--- config.mk ---
export PLATFORM = asap7
export DESIGN_NAME = imem_stream_loader
export DESIGN_NICKNAME = d
export VERILOG_FILES = /design/src/rtl/imem_stream_loader.sv
export SDC_FILE = /design/constraint.sdc
export NUM_CORES = 1
export LEC_CHECK = 0
export BUFFER_PORTS_ARGS = -buffer_cell BUFx2_ASAP7_75t_R
export CAP_MARGIN = 20
export CORE_ASPECT_RATIO = 1.2
export CORE_MARGIN = 1
export CORE_UTILIZATION = 55
export CORNER = BC
export DETAILED_ROUTE_END_ITERATION = 16
export PLACE_DENSITY = 0.77
export SETUP_SLACK_MARGIN = 30.0
export SYNTH_ARGS = -nofsm -noshare
export SYNTH_HDL_FRONTEND = slang
export SYNTH_SLANG_ARGS = --single-unit
--- constraint.sdc ---
# times in ps, capacitances in fF
create_clock -name clk -period 242 [get_ports clk]
set_clock_uncertainty 10 [all_clocks]
set_input_delay 48.4 -clock clk [delete_from_list [all_inputs] [get_ports clk]]
set_output_delay 48.4 -clock clk [all_outputs]
set_load 3 [all_outputs]
--- src/rtl/imem_stream_loader.sv ---
// Byte-stream program loader: assembles a length-prefixed little-endian image into
// 32-bit words, writes them to instruction memory, and holds the core in reset until done.
module imem_stream_loader #(
    parameter int unsigned ADDR_WIDTH = 8,
    parameter int unsigned DEPTH      = 256
) (
    input  logic                  clk,
    input  logic                  rst_n,
    input  logic                  start,
    input  logic                  in_valid,
    input  logic [7:0]            in_data,
    output logic                  in_ready,
    output logic                  imem_we,
    output logic [ADDR_WIDTH-1:0] imem_addr,
    output logic [31:0]           imem_wdata,
    output logic                  core_rst_n,
    output logic                  busy,
    output logic                  done,
    output logic                  error,
    output logic [ADDR_WIDTH:0]   words_loaded
);

    typedef enum logic [2:0] {
        StIdle,
        StLenLo,
        StLenHi,
        StData,
        StWrite,
        StDone,
        StError
    } state_e;

    state_e              state_q, state_d;
    logic [15:0]         len_q, len_d;
    logic [31:0]         word_q, word_d;
    logic [1:0]          byte_cnt_q, byte_cnt_d;
    logic [ADDR_WIDTH:0] wl_q, wl_d;
    logic [15:0]         len_full;
    logic                xfer;

    always_ff @(posedge clk or negedge rst_n) begin
        if (!rst_n) begin
            state_q    <= StIdle;
            len_q      <= '0;
            word_q     <= '0;
            byte_cnt_q <= '0;
            wl_q       <= '0;
        end else begin
            state_q    <= state_d;
            len_q      <= len_d;
            word_q     <= word_d;
            byte_cnt_q <= byte_cnt_d;
            wl_q       <= wl_d;
        end
    end

    // Outputs decode from state/registers only, so in_ready never depends on in_valid.
    always_comb begin
        in_ready     = (state_q == StLenLo) || (state_q == StLenHi) || (state_q == StData);
        imem_we      = (state_q == StWrite);
        busy         = in_ready || imem_we;
        done         = (state_q == StDone);
        core_rst_n   = (state_q == StDone);
        error        = (state_q == StError);
        imem_addr    = wl_q[ADDR_WIDTH-1:0];
        imem_wdata   = word_q;
        words_loaded = wl_q;
    end

    always_comb begin
        state_d    = state_q;
        len_d      = len_q;
        word_d     = word_q;
        byte_cnt_d = byte_cnt_q;
        wl_d       = wl_q;
        xfer       = in_valid && in_ready;
        len_full   = {in_data, len_q[7:0]};

        unique case (state_q)
            StIdle, StDone, StError: begin
                if (start) begin
                    state_d    = StLenLo;
                    wl_d       = '0;
                    byte_cnt_d = '0;
                end
            end
            StLenLo: begin
                if (xfer) begin
                    len_d[7:0] = in_data;
                    state_d    = StLenHi;
                end
            end
            StLenHi: begin
                if (xfer) begin
                    len_d[15:8] = in_data;
                    if (len_full == 16'd0) begin
                        state_d = StDone;
                    end else if (32'(len_full) > DEPTH) begin
                        state_d = StError;
                    end else begin
                        state_d = StData;
                    end
                end
            end
            StData: begin
                if (xfer) begin
                    // First byte ends up in [7:0] after four shifts.
                    word_d     = {in_data, word_q[31:8]};
                    byte_cnt_d = byte_cnt_q + 2'd1;
                    if (byte_cnt_q == 2'd3) begin
                        state_d = StWrite;
                    end
                end
            end
            StWrite: begin
                wl_d = wl_q + {{ADDR_WIDTH{1'b0}}, 1'b1};
                if (32'(wl_d) == 32'(len_q)) begin
                    state_d = StDone;
                end else begin
                    state_d = StData;
                end
            end
            default: begin
                state_d = StIdle;
            end
        endcase
    end

endmodule

# After elaboration in Yosys (flattened, before gate mapping)
# Index checks and enable logic that the tools add are counted.
[totals]
regBits = 62
latchBits = 0
mem_bits_rw = 0
rom_bits = 0
in_bits = 12
out_inout_bits = 55
word_cells = 51
memories = 0
[classes]
add_sub_neg = 2
n_mul = 0
div_mod_pow = 0
n_lt_le_gt_ge = 1
n_eq_ne = 13
n_shift = 0
n_mux = 14
bitwise = 0
n_reduce_logical = 15
[op_table]
columns = ["op", "n"]
rows = [
  ["2-to-1 mux 3 bit", 8],
  ["case mux 9 bit (2 select lines)", 1],
  ["== test 9 x 16 -> 1 bit", 1],
  ["> comparator 16 x 9 -> 1 bit, second input constant", 1],
  ["zero test 16 bit", 1],
  ["case mux 3 bit (5 select lines)", 1],
  ["adder 9 x 1 -> 9 bit, second input constant", 1],
  ["== test 3 bit, second input constant", 3],
  ["2-to-1 mux 9 bit", 1],
  ["inequality test 2 bit, second input constant", 4],
  ["AND reduction 2 bit", 4],
  ["== test 3 x 2 -> 1 bit, second input constant", 2],
  ["AND reduction 5 bit", 1],
  ["2-to-1 mux 2 bit", 2],
  ["case mux 2 bit (2 select lines)", 1],
  ["nonzero test 2 bit", 2],
  ["== test 3 x 1 -> 1 bit, second input constant", 1],
  ["zero test 3 bit", 1],
  ["logical OR 1 bit", 3],
  ["AND reduction 3 bit", 1],
  ["OR reduction 3 bit", 1],
  ["adder 2 x 1 -> 2 bit, second input constant", 1],
  ["== test 2 bit, second input constant", 1],
  ["inequality test 2 x 1 -> 1 bit, second input constant", 1],
  ["logical AND 1 bit", 1],
]

# Depth between registers and ports, before layout
[logic_depth]
ltp_word = 6
ltp_mapped = 8
mapped_depth_nobuf = 6

# Worst setup path after synthesis
# Ideal clock, no wire load.
[synth_timing]
path_type = "flip-flop to output port"
start = "register state_q[0]"
end = "output busy"
arrival_ps = 178.7
required_time_ps = 183.6
setup_slack_ps = 4.9
path_stages_with_launch = 8
path_buffers = 3
cell_sequence = "DFFASRHQNx1 -> BUFx2 -> NAND2x1 -> OR2x2 -> BUFx3 -> INVx5 -> BUFx2 -> OR2x2"
[synth_between]
word_cells_on_any_way = 7
cone_classes = "eq/ne (4); reduce/logical (3)"
[synth_lines]
columns = ["item", "line_no", "rtl"]
rows = [
  ["start: declaration", "33", "state_e state_q, state_d;"],
  ["start signal: assignment", "43", "state_q <= StIdle;"],
  ["start signal: assignment", "49", "state_q <= state_d;"],
  ["== test 3 bit", "60", "imem_we = (state_q == StWrite);"],
  ["via imem_we", "13", "output logic imem_we,"],
  ["logical OR 1 bit", "61", "busy = in_ready || imem_we;"],
  ["end: declaration", "17", "output logic busy,"],
]
# The timed path passes the listed nets, and every way through them passes these cells.

# Worst setup path in the final report
[layout_timing]
start = "register state_q[0]"
end = "output busy"
[layout_between]
elab_chain_len = 4
word_cells_on_any_way = 7
cone_classes = "eq/ne (4); reduce/logical (3)"
[layout_lines]
columns = ["item", "line_no", "rtl"]
rows = [
  ["== test 3 x 1 -> 1 bit / == test 3 x 2 -> 1 bit (equally long branches)", "59", "in_ready = (state_q == StLenLo) || (state_q == StLenHi) || (state_q == StData);"],
  ["logical OR 1 bit (2 in series)", "59", ""],
  ["logical OR 1 bit (*)", "61", ""],
]
# Mark *: on every way between the ends. The rest lies on a longest branch, timed or not.

==> out/qor.json <==
{
  "power_and_ir_drop": {
    "seq_power_share": 0.296,
    "switching_share": 0.386,
    "total_switching_power_uw": 930,
    "power.combinational.fraction": 0.579,
    "power.ir.vdd_worst_v": 0.00960,
    "power_report.internal_total_uw": 1480,
    "clock_power_share": 0.125,
    "pwr_density_cell_mw_per_mm2": 37500,
    "cellLeakagePower_uw": 0.0334
  },
  "route": {
    "route.layer.m2.wl_um": 327,
    "postRouteAntennaNets": 0,
    "wire_per_inst_um": 1.70,
    "drtIter0Drc": 143,
    "drt_wl_total_mm": 1.00,
    "dr_wl_m4_um": 93,
    "drt-pass1-iter-count": 3,
    "routed_vias": 3769,
    "drc": 0,
    "m3_wirelength_um": 539,
    "viasPerCell": 6.39
  },
  "setup_path": {
    "criticalPathCategory": "reg2out",
    "critical_path.cell_chain": "BUFx3, NAND2x2, OR2x2, INVx5, OR2x2, BUFx6f",
    "cp_slowest_stage_delay_ps": 46,
    "crit_arrival_ps": 177,
    "path_max_fanout": 3,
    "timing.critical_path.required_ps": 184,
    "critPathLaunchType": "flip-flop",
    "critical_path.endpoint_type": "output port",
    "critPathSlowestCell": "DFFASRHQNx1",
    "critical-path-top-cell-by-count": "OR2x2"
  },
  "logic_synthesis": {
    "synth_cells": 366,
    "yosys-top-cells-area": "DFFASRHQNx1, AO21x1, OA21x2",
    "synth_largest_area_cell": "DFFASRHQNx1",
    "synth.yosys.seq_area_share": 0.457,
    "synth_async_sr_flop_share": 1.00,
    "synth-warning-count": 1,
    "synth_largest_type_area_fraction": 0.457,
    "mappedNetlistArea_um2": 51.5,
    "ys_types": 36,
    "yosys_register_bits": 62,
    "synth_area_per_cell_um2": 0.141,
    "postSynth.topFlopCell": "DFFASRHQNx1"
  },
  "timing": {
    "report.final.hold_viol_count": 0,
    "fin_crit_share": 0.971,
    "timing.max_slew.rel_slack": 0.671,
    "timing_worst_slew_pin_value_ps": 105,
    "hold-worst-slack_ps": 2.06,
    "rsz0062_at_grt": "true",
    "timing.final.setup_violations": 0,
    "min_period_ps": 235,
    "report.final.slew_viol_count": 0,
    "maxClockFrequency_mhz": 4260,
    "final.setup.tns_ps": 0
  },
  "layout": {
    "synth_to_final_area_change_pct": 24.7,
    "sequential_cell_area_um2": 23.5,
    "antennaDiodeCount": 0,
    "layout_net_count": 522,
    "fin_cells": 590,
    "nFillCells": 471,
    "multiInputGateArea_um2": 22.7,
    "share_of_post_route_cells_with_drive_strength_above_1": 0.393
  },
  "global_routing": {
    "first_global_vias": 3571,
    "grt_pass1_wl_mm": 1.64,
    "grt_overflow": 0,
    "grt.total_usage": 0.0943,
    "grt_max_degree": 35
  },
  "clock_tree": {
    "cts.clk_slew.worst_paths_ps": 25,
    "cts_hold_buffers": 0,
    "clock_latency_ps": 46,
    "max-clock-path-buffers": 2,
    "cts_made_buffers": 9,
    "cts.sink_count": 62,
    "cts_tree": "built",
    "clock_tree.htree_level_count": 3,
    "cts_root_buf": "BUFx2"
  },
  "die": {
    "floorplan.die_area_um2": 136,
    "dieWidth_um": 10.8,
    "die_h_um": 12.6,
    "core_area_um2": 90.3,
    "floorplan.initialDensity": 0.570,
    "fp-row-count": 38,
    "number_of_top_level_design_ports": 67
  },
  "placement": {
    "port_buffers": 66,
    "cells_after_dpl": 553,
    "gp_congestion": 0.599,
    "place_hpwl_um": 727
  },
  "worst_hold_path": {
    "hp-class": "in2async"
  },
  "status": {
    "status": "finished, final reports clean"
  },
  "run": {
    "max_cap_violations": 0
  }
}
-- worst max-delay path, delay by kind of cell, from the launching register on --
family,cells,cell delay [ps]
AND/OR/NAND/NOR,3,48
flip-flops,1,46
buffers and inverters,3,37
-- cell families after synthesis --
| family | synth area share |
|---|---|
| other cells | 0.000850 |
| xor+xnor | 0.0439 |
| buf+inv | 0.103 |
| compound gates | 0.238 |
| flops | 0.457 |
| simple gates | 0.151 |
| fa+ha+maj | 0.00652 |
-- state kept, by name, summed over array words and instances, names as in the netlist --
signal,cells
byte_cnt_q,2
state_q,3
len_q,16
words_loaded,9
imem_wdata,32
-- worst paths after layout --
check,end,from,slack (ps),cells after the start
worst max-delay path,busy,state_q[0]$_DFFE_PN0P_,7,6
worst min-delay path,imem_wdata[29]$_DFFE_PN0P_,rst_n,2,1
worst max register to register,imem_wdata[5]$_DFFE_PN0P_,state_q[1]$_DFFE_PN0P_,26,5
worst min register to register,byte_cnt_q[0]$_DFFE_PN0P_,byte_cnt_q[0]$_DFFE_PN0P_,33,1
max in group asynchronous,words_loaded[7]$_DFFE_PN0P_,rst_n,145,2
min in group clk,len_q[12]$_DFFE_PN0P_,in_data[4],7,2
-- power by group through the flow --
stage	sequential [uW]	combinational, uW	clock, uW
floorplan	715	1100	0
CTS	712	1350	304
global route	720	1450	316
detailed placement	730	1300	0
global placement	728	1280	0
finish	713	1390	302
-- metal layers --
layer / vias up / global-route usage / share of wire
M2: 2051 / 0.199 / 0.33
M7: - / 0 / 0
M1: 1430 / - / -
M4: 57 / 0.0260 / 0.093
M6: 0 / 0 / 0
M5: 0 / 0.0395 / 0.043
M3: 231 / 0.197 / 0.54
-- repair_timing --
action | CTS | global route
setup endpoints to repair | 41 | 45
resized for setup | 8 | 11
pin swaps | 3 | 5
setup buffers | 13 | 8
-- metrics by stage --
stage / area [um^2] / total power [uW] / setup slack [ps] / util
floorplan: 54.5 / 1810 / 30.3 / -
global placement: 60.0 / 2010 / 23.2 / 0.665
detailed placement: 60.0 / 2020 / 23.2 / 0.665
CTS: 63.2 / 2370 / 4.41 / 0.700
global route: 64.2 / 2490 / -0.795 / 0.711
finish: 64.2 / 2410 / 7.03 / 0.711
-- final cells by class --
class,count,share of cell area
repair buffers,107,0.140
well taps,76,0.0345
flip-flops and latches,62,0.366
tie cells,62,0.0423
inverters,50,0.0357
clock buffers,13,0.0229
multi-input cells,217,0.354
clock inverters,3,0.00432
-- synth_stat cells (all sizes together) (2+ instances only) --
library cell  number
AO21              58
XNOR2              7
OA31               2
OR3               10
XOR2               7
AND2               6
AOI21              3
AO211              2
DFFASRHQN         62
OR4                5
OR5                5
NAND2              7
INV               50
OA211              3
AND4               4
AND3              17
BUF               36
OAI21             10
NOR2              18
OA21              38
OR2                6
NOR3               3
-- placed cells by master (no fill, tap or decap), types with 3 or more instances in the layout --
| cell | instances |
|---|---|
| BUFx6f | 8 |
| AND3x1 | 17 |
| NOR2x1 | 18 |
| AO21x1 | 58 |
| OR4x1 | 4 |
| INVx1 | 47 |
| AND4x1 | 4 |
| TIEHIx1 | 62 |
| OA211x2 | 3 |
| DFFASRHQNx1 | 62 |
| OR2x2 | 6 |
| XOR2x2 | 7 |
| OA21x2 | 38 |
| XNOR2x2 | 6 |
| BUFx2 | 71 |
| BUFx3 | 35 |
| OAI21x1 | 10 |
| OR3x1 | 10 |
| AND2x2 | 6 |
| OR5x1 | 4 |
| NAND2x1 | 5 |
| NOR3x1 | 3 |
| AOI21x1 | 3 |
Note: power is estimated with default switching activity, not from simulation.
